--- src/rtl/vdec_hs_pkg.sv ---
// Shared definitions for the HS Viterbi decoder control path: FSM encoding,
// codeblock limits and the decoded-bit mask helper.
package vdec_hs_pkg;

    typedef enum logic [2:0] {
        ST_IDLE     = 3'd0,
        ST_FWD_GO   = 3'd1,
        ST_FWD_WAIT = 3'd2,
        ST_BWD_GO   = 3'd3,
        ST_BWD_WAIT = 3'd4,
        ST_RESULT   = 3'd5
    } vdec_hs_state_t;

    localparam logic [4:0] VDEC_HS_MAX_SIZE = 5'd29;
    localparam logic [3:0] VDEC_HS_TAIL     = 4'd8;

    // (1<<size)-1 computed one bit wider so size 29 yields all ones.
    function automatic logic [28:0] size_mask(input logic [4:0] size);
        return 29'((30'd1 << size) - 30'd1);
    endfunction

endpackage

--- src/rtl/vdec_hs_ctrl.sv ---
// HS Viterbi decoder sequencer: accepts one request, runs the forward ACS pass
// then the traceback, and returns the masked decoded bits with a watchdog per phase.
module vdec_hs_ctrl
    import vdec_hs_pkg::*;
#(
    parameter int TMO_CYC = 511
) (
    input  logic        clk,
    input  logic        rst,
    input  logic        req_valid,
    output logic        req_ready,
    input  logic [4:0]  req_size,
    output logic        fwd_start,
    output logic [5:0]  fwd_size_p7,
    input  logic        fwd_done,
    output logic        bwd_start,
    output logic [5:0]  bwd_size_p7,
    input  logic        bwd_done,
    input  logic [28:0] bwd_dec_bits,
    output logic        res_valid,
    input  logic        res_ack,
    output logic [28:0] res_bits,
    output logic        res_err,
    output logic        busy
);

    localparam logic [9:0] TMO_LIM  = 10'(TMO_CYC);
    localparam logic [9:0] WDOG_SAT = 10'h3FF;

    vdec_hs_state_t state_q, state_d;
    logic [4:0]  size_q;
    logic [9:0]  wdog_q;
    logic        ld_size, ld_res, wdog_clr, res_err_d;
    logic [28:0] res_bits_d;
    logic        accept, size_ok, tmo, in_wait;

    assign accept  = req_valid && req_ready && (state_q == ST_IDLE);
    assign size_ok = (req_size != 5'd0) && (req_size <= VDEC_HS_MAX_SIZE);
    assign tmo     = (wdog_q == TMO_LIM);
    assign in_wait = (state_q == ST_FWD_WAIT) || (state_q == ST_BWD_WAIT);

    always_ff @(posedge clk or posedge rst) begin
        if (rst) state_q <= ST_IDLE;
        else     state_q <= state_d;
    end

    // Done pulses are checked before the watchdog so a late done still wins.
    always_comb begin
        state_d    = state_q;
        ld_size    = 1'b0;
        ld_res     = 1'b0;
        wdog_clr   = 1'b0;
        res_err_d  = 1'b0;
        res_bits_d = '0;
        case (state_q)
            ST_IDLE: begin
                if (accept) begin
                    if (size_ok) begin
                        ld_size = 1'b1;
                        state_d = ST_FWD_GO;
                    end else begin
                        ld_res    = 1'b1;
                        res_err_d = 1'b1;
                        state_d   = ST_RESULT;
                    end
                end
            end
            ST_FWD_GO: begin
                wdog_clr = 1'b1;
                state_d  = ST_FWD_WAIT;
            end
            ST_FWD_WAIT: begin
                if (fwd_done) begin
                    state_d = ST_BWD_GO;
                end else if (tmo) begin
                    ld_res    = 1'b1;
                    res_err_d = 1'b1;
                    state_d   = ST_RESULT;
                end
            end
            ST_BWD_GO: begin
                wdog_clr = 1'b1;
                state_d  = ST_BWD_WAIT;
            end
            ST_BWD_WAIT: begin
                if (bwd_done) begin
                    ld_res     = 1'b1;
                    res_bits_d = bwd_dec_bits & size_mask(size_q);
                    state_d    = ST_RESULT;
                end else if (tmo) begin
                    ld_res    = 1'b1;
                    res_err_d = 1'b1;
                    state_d   = ST_RESULT;
                end
            end
            ST_RESULT: begin
                if (res_ack) state_d = ST_IDLE;
            end
            default: state_d = ST_IDLE;
        endcase
    end

    // Status outputs are decoded from the next state so they line up with it.
    always_ff @(posedge clk or posedge rst) begin
        if (rst) begin
            req_ready   <= 1'b0;
            busy        <= 1'b0;
            fwd_start   <= 1'b0;
            bwd_start   <= 1'b0;
            res_valid   <= 1'b0;
            res_err     <= 1'b0;
            res_bits    <= '0;
            size_q      <= '0;
            fwd_size_p7 <= '0;
            bwd_size_p7 <= '0;
            wdog_q      <= '0;
        end else begin
            req_ready <= (state_d == ST_IDLE);
            busy      <= (state_d != ST_IDLE);
            fwd_start <= (state_d == ST_FWD_GO);
            bwd_start <= (state_d == ST_BWD_GO);
            res_valid <= (state_d == ST_RESULT);
            if (ld_size) begin
                size_q      <= req_size;
                fwd_size_p7 <= {1'b0, req_size} + 6'(VDEC_HS_TAIL - 4'd1);
                bwd_size_p7 <= {1'b0, req_size} + 6'(VDEC_HS_TAIL - 4'd1);
            end
            if (ld_res) begin
                res_bits <= res_bits_d;
                res_err  <= res_err_d;
            end
            if (wdog_clr)
                wdog_q <= '0;
            else if (in_wait && (wdog_q != WDOG_SAT))
                wdog_q <= wdog_q + 10'd1;
        end
    end

endmodule

--- config.mk ---
export PLATFORM = ihp-sg13g2
export DESIGN_NAME = vdec_hs_ctrl
export DESIGN_NICKNAME = d
export VERILOG_FILES = /design/src/rtl/vdec_hs_pkg.sv /design/src/rtl/vdec_hs_ctrl.sv
export SDC_FILE = /design/constraint.sdc
export NUM_CORES = 1
export LEC_CHECK = 0
export ABC_AREA = 1
export BUFFER_PORTS_ARGS = -buffer_cell sg13g2_buf_2
export CAP_MARGIN = 20
export CORE_MARGIN = 20
export CORE_UTILIZATION = 25
export CTS_CLUSTER_DIAMETER = 40
export DETAILED_ROUTE_END_ITERATION = 10
export MAX_ROUTING_LAYER = Metal4
export PLACE_DENSITY = 0.41
export SLEW_MARGIN = 20
export SYNTH_ARGS = -nofsm -noshare
export SYNTH_HDL_FRONTEND = slang
export SYNTH_SLANG_ARGS = --single-unit
--- constraint.sdc ---
create_clock -name clk -period 2.1 [get_ports clk]
set_input_delay 0.42 -clock clk [delete_from_list [all_inputs] [get_ports clk]]
set_output_delay 0.42 -clock clk [all_outputs]
set_load 0.01 [all_outputs]
== Word-level counts from Yosys, hierarchy flattened ==
Cells that the tools add are included.

* Shift-type cells: 1
* Bitwise logic cells: 1
* Add/subtract/negate cells: 3
* Eq/ne operators: 10
* Multiplexer cells: 23
* $lt $le $gt $ge: 1
* Reductions and logical operators: 11

{| class="wikitable"
|+ Operators with widths
! cell !! count
|-
| 29-bit 2-to-1 mux || 2
|-
| 29-bit bitwise AND || 1
|-
| 1-bit by 5-bit << shifter with 29-bit output, first input constant || 1
|-
| 29-bit by 1-bit subtractor with 29-bit output, second input constant || 1
|-
| 10-bit 2-to-1 mux || 2
|-
| 3-bit 2-to-1 mux || 6
|-
| 3-bit case mux with 6 select lines || 1
|-
| 10-bit by 1-bit adder with 10-bit output, second input constant || 1
|-
| 10-bit by 9-bit == test with 1-bit output, second input constant || 1
|-
| 1-bit 2-to-1 mux || 10
|-
| 10-bit inequality test, second input constant || 1
|-
| 3-bit by 2-bit == test with 1-bit output, second input constant || 3
|-
| 3-bit == test, second input constant || 3
|-
| 5-bit by 3-bit adder with 6-bit output, second input constant || 1
|-
| 3-bit by 1-bit == test with 1-bit output, second input constant || 2
|-
| 3-bit zero test || 2
|-
| 1-bit case mux with 3 select lines || 2
|-
| 5-bit <= comparator, second input constant || 1
|-
| 5-bit nonzero test || 1
|-
| 1-bit logical AND || 4
|-
| 3-bit nonzero test || 1
|-
| 2-bit nonzero test || 1
|-
| 2-bit OR reduction || 1
|-
| 1-bit logical OR || 1
|}

* Register bits: 59
* Input port bits: 40
* Output and inout port bits: 47
* Logic and storage cells: 61

== Depth between registers and ports, before layout ==
Gate-level depths: netlist of the first run.

* Depth after elaboration: 6
* Gate-level depth with buffers: 12
* Mapped depth without buffers: 11

== Worst setup path before layout of the first run ==
No wires, ideal clock.

* Path kind: input to register
* Start: in req_size[0]
* End: reg res_bits[18]
* Slack: 0.823 ns
* Library setup time: 0.120 ns
* Arrival: 1.157 ns
* Data required time: 1.980 ns
* Path buffers: 2
* Stages on the path: 12
* Cells stage by stage: nor2_1 > nand2_1 > nor2_1 > nor2_1 > nor2_1 > inv_1 > nand2_1 > nor2b_1 > buf_8 > buf_8 > nand2_1 > nand2_1

* Word-level cells in the longest chain between the ends: 5
* Elaborated cells on any way between the ends: 6
* Those cells by class: order compare (1); mux (3); reduce/logical (2)

{| class="wikitable"
|+ Ends and longest elaborated chain
! item !! RTL line !! source
|-
| start: declaration || vdec_hs_ctrl.sv:12 || <nowiki>input logic [4:0] req_size,</nowiki>
|-
| 5-bit <= comparator / 5-bit nonzero test (equally long branches) || vdec_hs_ctrl.sv:38 || <nowiki>assign size_ok = (req_size != 5'd0) && (req_size <= VDEC_HS_MAX_SIZE);</nowiki>
|-
| 1-bit logical AND (*) || vdec_hs_ctrl.sv:38 ||
|-
| 1-bit 2-to-1 mux (*) || vdec_hs_ctrl.sv:58 || <nowiki>if (size_ok) begin</nowiki>
|-
| 1-bit 2-to-1 mux (*) || vdec_hs_ctrl.sv:57 || <nowiki>if (accept) begin</nowiki>
|-
| 1-bit case mux with 3 select lines (*) || vdec_hs_ctrl.sv:55 || <nowiki>case (state_q)</nowiki>
|-
| end signal: assignment || vdec_hs_ctrl.sv:129 || <nowiki>res_bits <= res_bits_d;</nowiki>
|-
| end: declaration || vdec_hs_ctrl.sv:22 || <nowiki>output logic [28:0] res_bits,</nowiki>
|}

Every way passes the cells marked *; elsewhere a longest branch is shown, timed or not.
A chain may end at the register's enable or synchronous reset.

== Worst setup path in the final report of the first run ==
* Start: reg size_q[0]
* End: reg res_bits[27]

* Word-level cells in the longest chain between the ends: 5

{| class="wikitable"
|+ Ends and longest elaborated chain
! item !! RTL line !! source
|-
| start: declaration || vdec_hs_ctrl.sv:31 || <nowiki>logic [4:0] size_q;</nowiki>
|-
| start signal: assignment || vdec_hs_ctrl.sv:124 || <nowiki>size_q <= req_size;</nowiki>
|-
| 1-bit by 5-bit << shifter with 29-bit output || vdec_hs_pkg.sv:19 || <nowiki>return 29'((30'd1 << size) - 30'd1);</nowiki>
|-
| 29-bit by 1-bit subtractor with 29-bit output || vdec_hs_pkg.sv:19 ||
|-
| 29-bit bitwise AND || vdec_hs_ctrl.sv:88 || <nowiki>res_bits_d = bwd_dec_bits & size_mask(size_q);</nowiki>
|-
| 29-bit 2-to-1 mux || vdec_hs_ctrl.sv:86 || <nowiki>if (bwd_done) begin</nowiki>
|-
| 29-bit 2-to-1 mux || vdec_hs_ctrl.sv:55 ||
|}

No other way between the ends.

==> results.py, run 1 <==
metrics = {
    "run_status": {
        "outcome": "finished with violations",
        "failed_checks": "fanout limit",
    },
    "finish": {
        "final_common_cell": "nand2_1",
        "fin_util_pct": 32.7,
        "layout-drive-gt1-share_pct": 24.7,
        "diodes": 0,
        "final_cells": 518,
        "design_area_sq_um": 7290,
        "synthToLayoutAreaGrowth_pct": 27.2,
        "mostFrequentLayoutCells": "nand2_1 (89), buf_2 (87), inv_1 (59), dfrbpq_1 (59), nand3_1 (35)",
        "nets": 555,
    },
    "critical_path": {
        "crit_type": "register to register",
        "r2r.worst_path.cells": 9,
        "start_kind": "register",
        "cp_max_fo": 7,
        "r2r_slack_ns": 0.51,
        "setup.worst_path.start": "size_q[0]",
        "cpPeakStageDelay_ns": 0.29,
        "r2r_start": "size_q[0]",
        "cp.required_ns": 2.27,
        "r2r-end": "res_bits[27]",
        "crit_path_end": "res_bits[27]",
        "end_kind": "register",
        "worstPathArrival_ns": 1.76,
        "crit_chain": "nor2_2 -> nand2_1 -> nor2_1 -> nand2b_1 -> nor2_2 -> a21oi_1 -> nor3_1 -> nand4_1 -> nand2_1",
        "crit_slowest_cell": "nor3_1",
    },
    "global_route": {
        "grt_pass1_wl_microns": 20800,
        "grt_max_degree": 17,
        "grt_overflow": 0,
        "first_global_vias": 3113,
        "grt_use_total_pct": 7.21,
        "grt_antenna_before_repair": 0,
    },
    "timing": {
        "fin_skew_ns": 0.00286,
        "timing.slew.headroom_pct": 84.2,
        "maxSlewViolCount": 0,
        "final.min_clock_period_ns": 1.59,
        "fin_crit_sh_pct": 75.7,
        "fmax_ghz": 0.629,
        "hold_viol": 0,
        "rsz0062_at_grt": "false",
        "fin_setup_tns_ns": 0,
        "worst_pin_slew_ns": 0.397,
        "drv_fanout": 1,
        "setup_viol": 0,
    },
    "die": {
        "die_area_sq_um": 36600,
        "core_sq_um": 22300,
        "io_pins": 87,
        "initial_utilization_pct": 25.7,
        "die_w_microns": 191,
        "num_tap_cells": 0,
        "die_h_microns": 191,
        "row_count": 39,
    },
    "clock_network": {
        "cts_buffers": 17,
        "htree_num_levels": 4,
        "clkLatencyLatePin_ns": 0.29,
        "cts_setup_buffers": 0,
        "ctsResizeCount": 0,
        "holdBufCountCts": 0,
        "cts_tree": "done",
        "cts.sinks": 59,
        "clockBufferDepth": 2,
        "path_clk_slew_ns": 0.03,
        "root_buffer": "buf_8",
    },
    "power_and_ir_drop": {
        "finalPower_uw": 5090,
        "pwr-share-clk_pct": 30.9,
        "seqPwrFrac_pct": 43.6,
        "power.density_nw_per_um2": 698,
        "combinationalPowerShare_pct": 25.5,
        "p_leak_uw": 0.975,
        "p_switching_uw": 1390,
        "peakVddDrop_mv": 26.4,
        "swShare_pct": 27.3,
        "p_int_uw": 3700,
    },
    "place": {
        "gp_congestion": 0.635,
        "dp.cells": 496,
        "place.port_buffers": 86,
        "postPlaceCellArea_sq_um": 6510,
        "post-dp-hpwl_microns": 11300,
    },
    "synth": {
        "syn_area_per_cell_sq_um": 14.4,
        "syn-cell-area_sq_um": 5730,
        "synth_cell_types": 27,
        "ys_seq_area_share_pct": 50.4,
        "syn_inst": 399,
        "ys_ff_latch": 59,
        "synth_warnings": 1,
        "syn_nets": 439,
    },
    "route": {
        "metal2_length_microns": 7260,
        "drt_first_iter_violations": 94,
        "metal4WireLength_microns": 81,
        "wl_metal3_microns": 6440,
        "totalWireLength_microns": 13800,
        "wl_per_cell_microns": 26.6,
        "dr.pass1.iters": 4,
        "ant_nets": 0,
        "vias_per_cell": 5.59,
        "num_vias": 2895,
        "drcViolationCount": 0,
    },
    "min_path": {
        "min_path_type": "register to register",
    },
    "job": {
        "drv_cap": 0,
    },
}
## through the flow
| stage | worst slack [ns] | hold WS (ns) |
|---|---|---|
| after floorplan | 0.437 | 0.272 |
| after global placement | 0.426 | 0.278 |
| after detailed placement | 0.384 | 0.285 |
| after CTS | 0.510 | 0.268 |
| after global routing | 0.348 | 0.279 |
| final | 0.510 | 0.291 |
## final cells by class
cell class	count	area [sq um]
Clock buffer	17	749
Clock inverter	5	27.2
Fill cell	1510	15000
Inverter	57	327
Multi-Input combinational cell	269	2330
Sequential cell	59	2890
Timing Repair Buffer	111	963
## critical path: cells and delay by family, from the launching register on
family / cells / cell delay, ns
AOI/OAI and AO/OA: 1 / 0.16
DFF: 1 / 0.26
and+or+nand+nor: 8 / 1.04
## kinds of logic after synthesis
family,count (synthesis),share of synthesized area [%]
AO/OA/AOI/OAI,43,6.90
XOR/XNOR,3,0.759
buffers and inverters,71,8.89
flip-flops,59,50.4
AND/OR/NAND/NOR,223,33.0
## synth_stat cells, drive strengths merged
library cell / instances / area share, %
a21oi: 16 / 2.6
and2: 1 / 0.16
and3: 1 / 0.22
buf: 14 / 3.2
dfrbpq: 59 / 50
inv: 57 / 5.7
nand2: 92 / 12
nand2b: 6 / 0.95
nand3: 35 / 5.5
nand3b: 3 / 0.66
nand4: 5 / 0.95
nor2: 41 / 5.9
nor2b: 16 / 2.7
nor3: 22 / 4.0
nor4: 1 / 0.19
o21ai: 27 / 4.3
xnor2: 3 / 0.76
## sequential cells by signal, indices dropped and copies added, names as in the netlist
signal,count
res_bits,29
wdog_q,10
bwd_size_p7,6
size_q,5
state_q,3
busy,1
bwd_start,1
fwd_start,1
req_ready,1
res_err,1
res_valid,1
## power by group through the flow
stage	registers, uW	logic, uW	clock network (uW)
2_1_floorplan	2250	809	0
3_3_place_gp	2230	1320	0
3_5_place_dp	2230	1320	0
4_1_cts	2220	1320	1600
5_1_grt	2250	1470	1640
6_report	2220	1300	1570
## routing by layer
metal   vias up  global-route usage [%]  share of wire (%)
Metal3       31                    8.74                 47
Metal5        -                       -                  0
Metal2     1307                    12.4                 53
Metal1     1557                       -                  -
Metal4        0                       0               0.59
## worst min-delay path by stage
stage | depth (start not counted) | start | end
after CTS | 3 | bwd_dec_bits[6] | res_bits[6]
final | 2 | res_bits[18] | res_bits[18]
after detailed placement | 2 | res_bits[18] | res_bits[18]
after global placement | 2 | res_bits[8] | res_bits[8]
after floorplan | 2 | wdog_q[0] | wdog_q[0]
after global routing | 3 | bwd_dec_bits[0] | res_bits[0]
No activity file was read; power rests on OpenSTA's default activity.
==> run 2: changes to the inputs <==
ABC_AREA = 0   (was 1)
PLACE_DENSITY = 0.43   (was 0.41)
clock period = 1.3 ns   (was 2.1 ns; I/O delays follow)
==> results.py, run 2 <==
metrics = {
    "place": {
        "postPlaceCellArea_sq_um": 6440,
        "place.port_buffers": 86,
        "gp_congestion": 0.587,
        "post-dp-hpwl_microns": 10200,
        "dp_slack_ns": -0.0268,
    },
    "power_and_ir_drop": {
        "seqPwrFrac_pct": 44.0,
        "swShare_pct": 25.2,
        "p_leak_uw": 0.900,
        "p_switching_uw": 2160,
        "p_int_uw": 6400,
        "combinationalPowerShare_pct": 26.2,
        "power.density_nw_per_um2": 1180,
        "pwr-share-clk_pct": 29.8,
        "peakVddDrop_mv": 7.20,
    },
    "synth": {
        "synth_warnings": 1,
        "syn-cell-area_sq_um": 5380,
        "ys_seq_area_share_pct": 53.7,
        "yosysTopAreaCellShare_pct": 53.7,
        "synth_common_cells": "dfrbpq_1 (59), inv_1 (38), o21ai_1 (38)",
        "syn_inst": 321,
        "synth_cell_types": 30,
        "ys_ff_latch": 59,
        "yosysMostFrequentCell": "dfrbpq_1",
        "synth_area_leader_cell": "dfrbpq_1",
        "synth_ff_type": "dfrbpq_1",
        "syn_nets": 361,
        "syn_area_per_cell_sq_um": 16.8,
        "ys_top_cells_by_area": "dfrbpq_1 (54%), o21ai_1 (6.4%), nand3_1 (5.4%)",
    },
    "timing": {
        "worst_pin_slew_ns": 0.226,
        "hold_viol": 0,
        "setup_viol": 0,
        "final.min_clock_period_ns": 1.25,
        "maxSlewViolCount": 0,
        "fin_ws_ns": 0.0485,
        "fmax_ghz": 0.799,
        "rsz0062_at_grt": "true",
        "drv_fanout": 1,
        "timing.slew.headroom_pct": 91.0,
        "fin_setup_tns_ns": 0,
        "fin_skew_ns": 0.00515,
        "worst_hold_slack_ns": 0.130,
        "fin_crit_sh_pct": 96.3,
    },
    "global_route": {
        "grt_overflow": 0,
        "grt_use_total_pct": 7.02,
        "grt_pass1_wl_microns": 19200,
        "grt_max_degree": 17,
        "first_global_vias": 2967,
        "grt_antenna_before_repair": 0,
    },
    "clock_network": {
        "root_buffer": "buf_8",
        "htree_num_levels": 4,
        "cts.sinks": 59,
        "clockBufferDepth": 2,
        "clkLatencyLatePin_ns": 0.29,
        "cts_buffers": 17,
        "cts_tree": "done",
        "path_clk_slew_ns": 0.03,
    },
    "finish": {
        "fin_util_pct": 34.6,
        "design_area_sq_um": 7270,
        "diodes": 0,
        "largest_reg_flops": 29,
        "layout-drive-gt1-share_pct": 26.6,
        "mostFrequentLayoutCells": "buf_2 (94), dfrbpq_1 (58), buf_1 (46)",
        "synthToLayoutAreaGrowth_pct": 35.3,
        "top_register": "res_bits",
        "final_common_cell": "buf_2",
        "reg.largest.list": "res_bits: 29 flops, wdog_q: 10 flops, bwd_size_p7: 6 flops",
        "nets": 504,
    },
    "route": {
        "drt_first_iter_violations": 93,
        "wl_per_cell_microns": 27.3,
        "dr.pass1.iters": 4,
        "drcViolationCount": 0,
        "totalWireLength_microns": 12700,
        "num_vias": 2573,
        "ant_nets": 0,
        "vias_per_cell": 5.51,
    },
    "critical_path": {
        "worstPathArrival_ns": 1.42,
        "crit_type": "register to register",
        "crit_slowest_cell": "dfrbpq_1",
        "cp.required_ns": 1.47,
        "start_kind": "register",
        "crit_chain": "nand3_1 -> buf_1 -> nor4_2 -> a221oi_1 -> nor2_2 -> buf_4 -> mux2_1",
        "cpPeakStageDelay_ns": 0.19,
        "cp_max_fo": 8,
        "end_kind": "register",
        "r2r.worst_path.cells": 7,
    },
    "die": {
        "die_h_microns": 187,
        "die_w_microns": 187,
        "initial_utilization_pct": 25.6,
        "die_area_sq_um": 34800,
        "row_count": 38,
        "io_pins": 87,
        "core_sq_um": 21000,
        "num_tap_cells": 0,
    },
    "run_status": {
        "outcome": "finished with violations",
        "failed_checks": "fanout limit",
    },
    "job": {
        "drv_cap": 0,
    },
    "min_path": {
        "min_path_type": "input pin to register",
        "holdPathStages": 3,
    },
}
==> run 2: cell types whose count changed after synthesis, moves of 11 or more <==
cell,change
nor2_1,-13
or2_1,+11
o21ai_1,+11
inv_1,-16
mux2_1,+12
nor3_1,-14
nand2_1,-73
==> run 2: path summary, 6_finish.rpt <==
check / from / to / slack [ns]
max: wdog_q[3] / size_q[0] / 0.05
min: bwd_dec_bits[15] / res_bits[15] / 0.13
max reg2reg: wdog_q[3] / size_q[0] / 0.05
min reg2reg: res_bits[3] / res_bits[3] / 0.30
max in group asynchronous: rst / size_q[4] / 0.66
min in group asynchronous: rst / res_bits[0] / 0.24
==> run 2: cells by family (layout without fill, tap and decap cells) <==
group | after synthesis | after routing | synth area share [%]
AND/OR/NAND/NOR | 118 | 118 | 20.3
multiplexers | 12 | 12 | 4.05
XOR/XNOR | 10 | 10 | 2.70
flip-flops | 59 | 59 | 53.7
AO/OA/AOI/OAI | 60 | 60 | 10.9
buffers and inverters | 62 | 208 | 8.37
==> run 2: power by group through the flow <==
stage               Clock [uW]  Sequential, uW  Combinational, uW
detailed placement           0            3790               2270
finish                    2560            3760               2240
global placement             0            3800               2280
floorplan                    0            3760               1310
global route              2700            3830               2500
CTS                       2610            3770               2290
==> run 2: layer usage <==
layer	global-route usage, %	vias to the layer above	part of all wire [%]	wire [microns]
Metal1	-	1413	-	-
Metal2	11.6	1148	51	6500
Metal3	8.90	12	49	6200
Metal4	0	0	0.29	37
Metal5	-	-	0	0
==> run 2: final cells by class <==
cell class / instances / area [sq um]
fillers: 1391 / 13800
flip-flops and latches: 59 / 2890
multi-input cells: 200 / 2050
repair buffers: 148 / 1350
clock buffers: 17 / 749
inverters: 38 / 209
clock inverters: 5 / 27.2
==> run 2: worst max-delay path: cells and delay by family (launching register included) <==
| family | cells | cell delay [ns] |
|---|---|---|
| AOI/OAI and AO/OA | 1 | 0.15 |
| buffers and inverters | 2 | 0.25 |
| DFF | 1 | 0.19 |
| muxes | 1 | 0.16 |
| and+or+nand+nor | 3 | 0.39 |
==> run 2: repair_timing <==
action                                  in CTS  in global routing
resized for setup                            0                  3
endpoints found under the setup margin       0                 32
hold buffers                                 0                  0
setup buffers                                0                  5
endpoints found under the hold margin        0                  0
==> run 2: stage by stage <==
step	power, uW	std cells
6_report	8560	467
5_1_grt	9030	467
4_1_cts	8670	462
3_5_place_dp	6070	440
3_3_place_gp	6070	440
2_1_floorplan	5070	321
==> run 3: changes to the inputs <==
PLACE_DENSITY = 0.42   (was 0.43)
SKIP_LAST_GASP = 1   (was unset)
clock period = 1.35 ns   (was 1.3 ns; I/O delays follow)
==> results.py, run 3 (synthesized netlist as in run 2, its figures left out) <==
metrics = {
    "run_status": {
        "outcome": "finished with violations",
        "failed_checks": "fanout limit",
    },
    "global_route": {
        "grt_overflow": 0,
        "grt_max_degree": 17,
        "grt_pass1_wl_microns": 19200,
        "grt_use_total_pct": 6.96,
        "grt_antenna_before_repair": 0,
        "first_global_vias": 2921,
    },
    "timing": {
        "fin_skew_ns": 0.0136,
        "worst_pin_slew_ns": 0.236,
        "maxSlewViolCount": 0,
        "hold_viol": 0,
        "drv_fanout": 1,
        "fmax_ghz": 0.779,
        "fin_setup_tns_ns": 0,
        "final.min_clock_period_ns": 1.28,
        "rsz0062_at_grt": "true",
        "fin_crit_sh_pct": 95.1,
        "worst_hold_slack_ns": 0.140,
        "setup_viol": 0,
        "timing.slew.headroom_pct": 90.6,
        "fin_ws_ns": 0.0661,
    },
    "die": {
        "die_h_microns": 187,
        "die_w_microns": 187,
        "row_count": 38,
        "num_tap_cells": 0,
        "io_pins": 87,
        "die_area_sq_um": 34800,
        "initial_utilization_pct": 25.6,
        "core_sq_um": 21000,
    },
    "route": {
        "totalWireLength_microns": 12600,
        "dr.pass1.iters": 4,
        "drt_first_iter_violations": 111,
        "drcViolationCount": 0,
        "num_vias": 2626,
        "wl_per_cell_microns": 27.0,
        "vias_per_cell": 5.60,
        "ant_nets": 0,
    },
    "critical_path": {
        "r2r_start": "wdog_q[6]",
        "start_kind": "register",
        "cp.required_ns": 1.52,
        "worstPathArrival_ns": 1.45,
        "r2r_slack_ns": 0.07,
        "cp_max_fo": 4,
        "setup.worst_path.start": "wdog_q[6]",
        "end_kind": "register",
        "crit_type": "register to register",
    },
    "finish": {
        "final_common_cell": "buf_2",
        "reg.largest.list": "res_bits: 29 flops, wdog_q: 10 flops, bwd_size_p7: 6 flops",
        "nets": 506,
        "layout-drive-gt1-share_pct": 25.4,
        "top_register": "res_bits",
        "fin_util_pct": 34.7,
        "diodes": 0,
        "synthToLayoutAreaGrowth_pct": 35.7,
        "mostFrequentLayoutCells": "buf_2 (89), dfrbpq_1 (56), buf_1 (54)",
        "largest_reg_flops": 29,
    },
    "clock_network": {
        "cts.sinks": 59,
        "clockBufferDepth": 2,
        "root_buffer": "buf_8",
        "htree_num_levels": 4,
        "cts_buffers": 17,
        "holdBufCountCts": 0,
        "path_clk_slew_ns": 0.03,
        "cts_tree": "done",
        "clkLatencyLatePin_ns": 0.29,
    },
    "power_and_ir_drop": {
        "p_leak_uw": 0.906,
        "p_switching_uw": 2040,
        "peakVddDrop_mv": 16.1,
        "seqPwrFrac_pct": 44.0,
        "swShare_pct": 24.9,
        "finalPower_uw": 8210,
        "combinationalPowerShare_pct": 26.2,
        "power.density_nw_per_um2": 1130,
        "p_int_uw": 6170,
        "pwr-share-clk_pct": 29.8,
    },
    "place": {
        "place.port_buffers": 86,
        "post-dp-hpwl_microns": 9970,
        "gp_congestion": 0.584,
        "dp_slack_ns": -0.0352,
    },
    "min_path": {
        "hold_path.startpoint": "bwd_dec_bits[3]",
        "min_path_type": "input pin to register",
    },
    "job": {
        "drv_cap": 0,
    },
}
-- run 3: cell types whose count changed in the layout (fill, tap and decap cells not counted), sizes merged --
cell / before / now
buf: 165 / 167
-- run 3: worst paths after layout --
path / to / cells after the start
min in group asynchronous: res_bits[17] / 2
min: res_bits[3] / 3
max reg2reg: bwd_size_p7[5] / 6
max in group asynchronous: bwd_size_p7[3] / 4
max: bwd_size_p7[5] / 6
min reg2reg: res_bits[1] / 2
-- run 3: final cells by class --
type                    instances  area, sq um
fillers                      1372        13700
flip-flops and latches         59         2900
multi-input cells             200         2040
repair buffers                150         1380
clock buffers                  17          749
inverters                      38          209
clock inverters                 5         27.2
-- run 3: through the flow --
step	area, sq um	cells
6_report	7300	469
5_1_grt	7300	469
4_1_cts	7200	460
3_5_place_dp	6420	438
3_3_place_gp	6420	438
2_1_floorplan	5380	321
-- run 3: metal layers --
layer | GRT usage (%) | vias to the layer above | wire, microns
Metal3 | 8.55 | 13 | 6170
Metal2 | 11.9 | 1202 | 6410
Metal5 | - | - | 0
Metal1 | - | 1411 | -
Metal4 | 0 | 0 | 59
-- run 3: power by group through the flow --
stage / Sequential [uW] / Combinational, uW / Clock [uW]
floorplan: 3630 / 1260 / 0
global placement: 3640 / 2180 / 0
detailed placement: 3650 / 2170 / 0
CTS: 3630 / 2180 / 2490
global route: 3690 / 2410 / 2570
finish: 3620 / 2150 / 2450
-- run 3: critical path: stages (launching register included) --
cell and delay, ns:
dfrbpq_2 0.19, nand3_1 0.14, nor4_1 0.26, a221oi_1 0.18, nor2_2 0.11, buf_2 0.12, mux2_1 0.16
-- run 3: repair_timing --
action	in CTS	in global routing
setup endpoints to repair	0	37
gates resized for setup	0	4
setup buffers	0	9
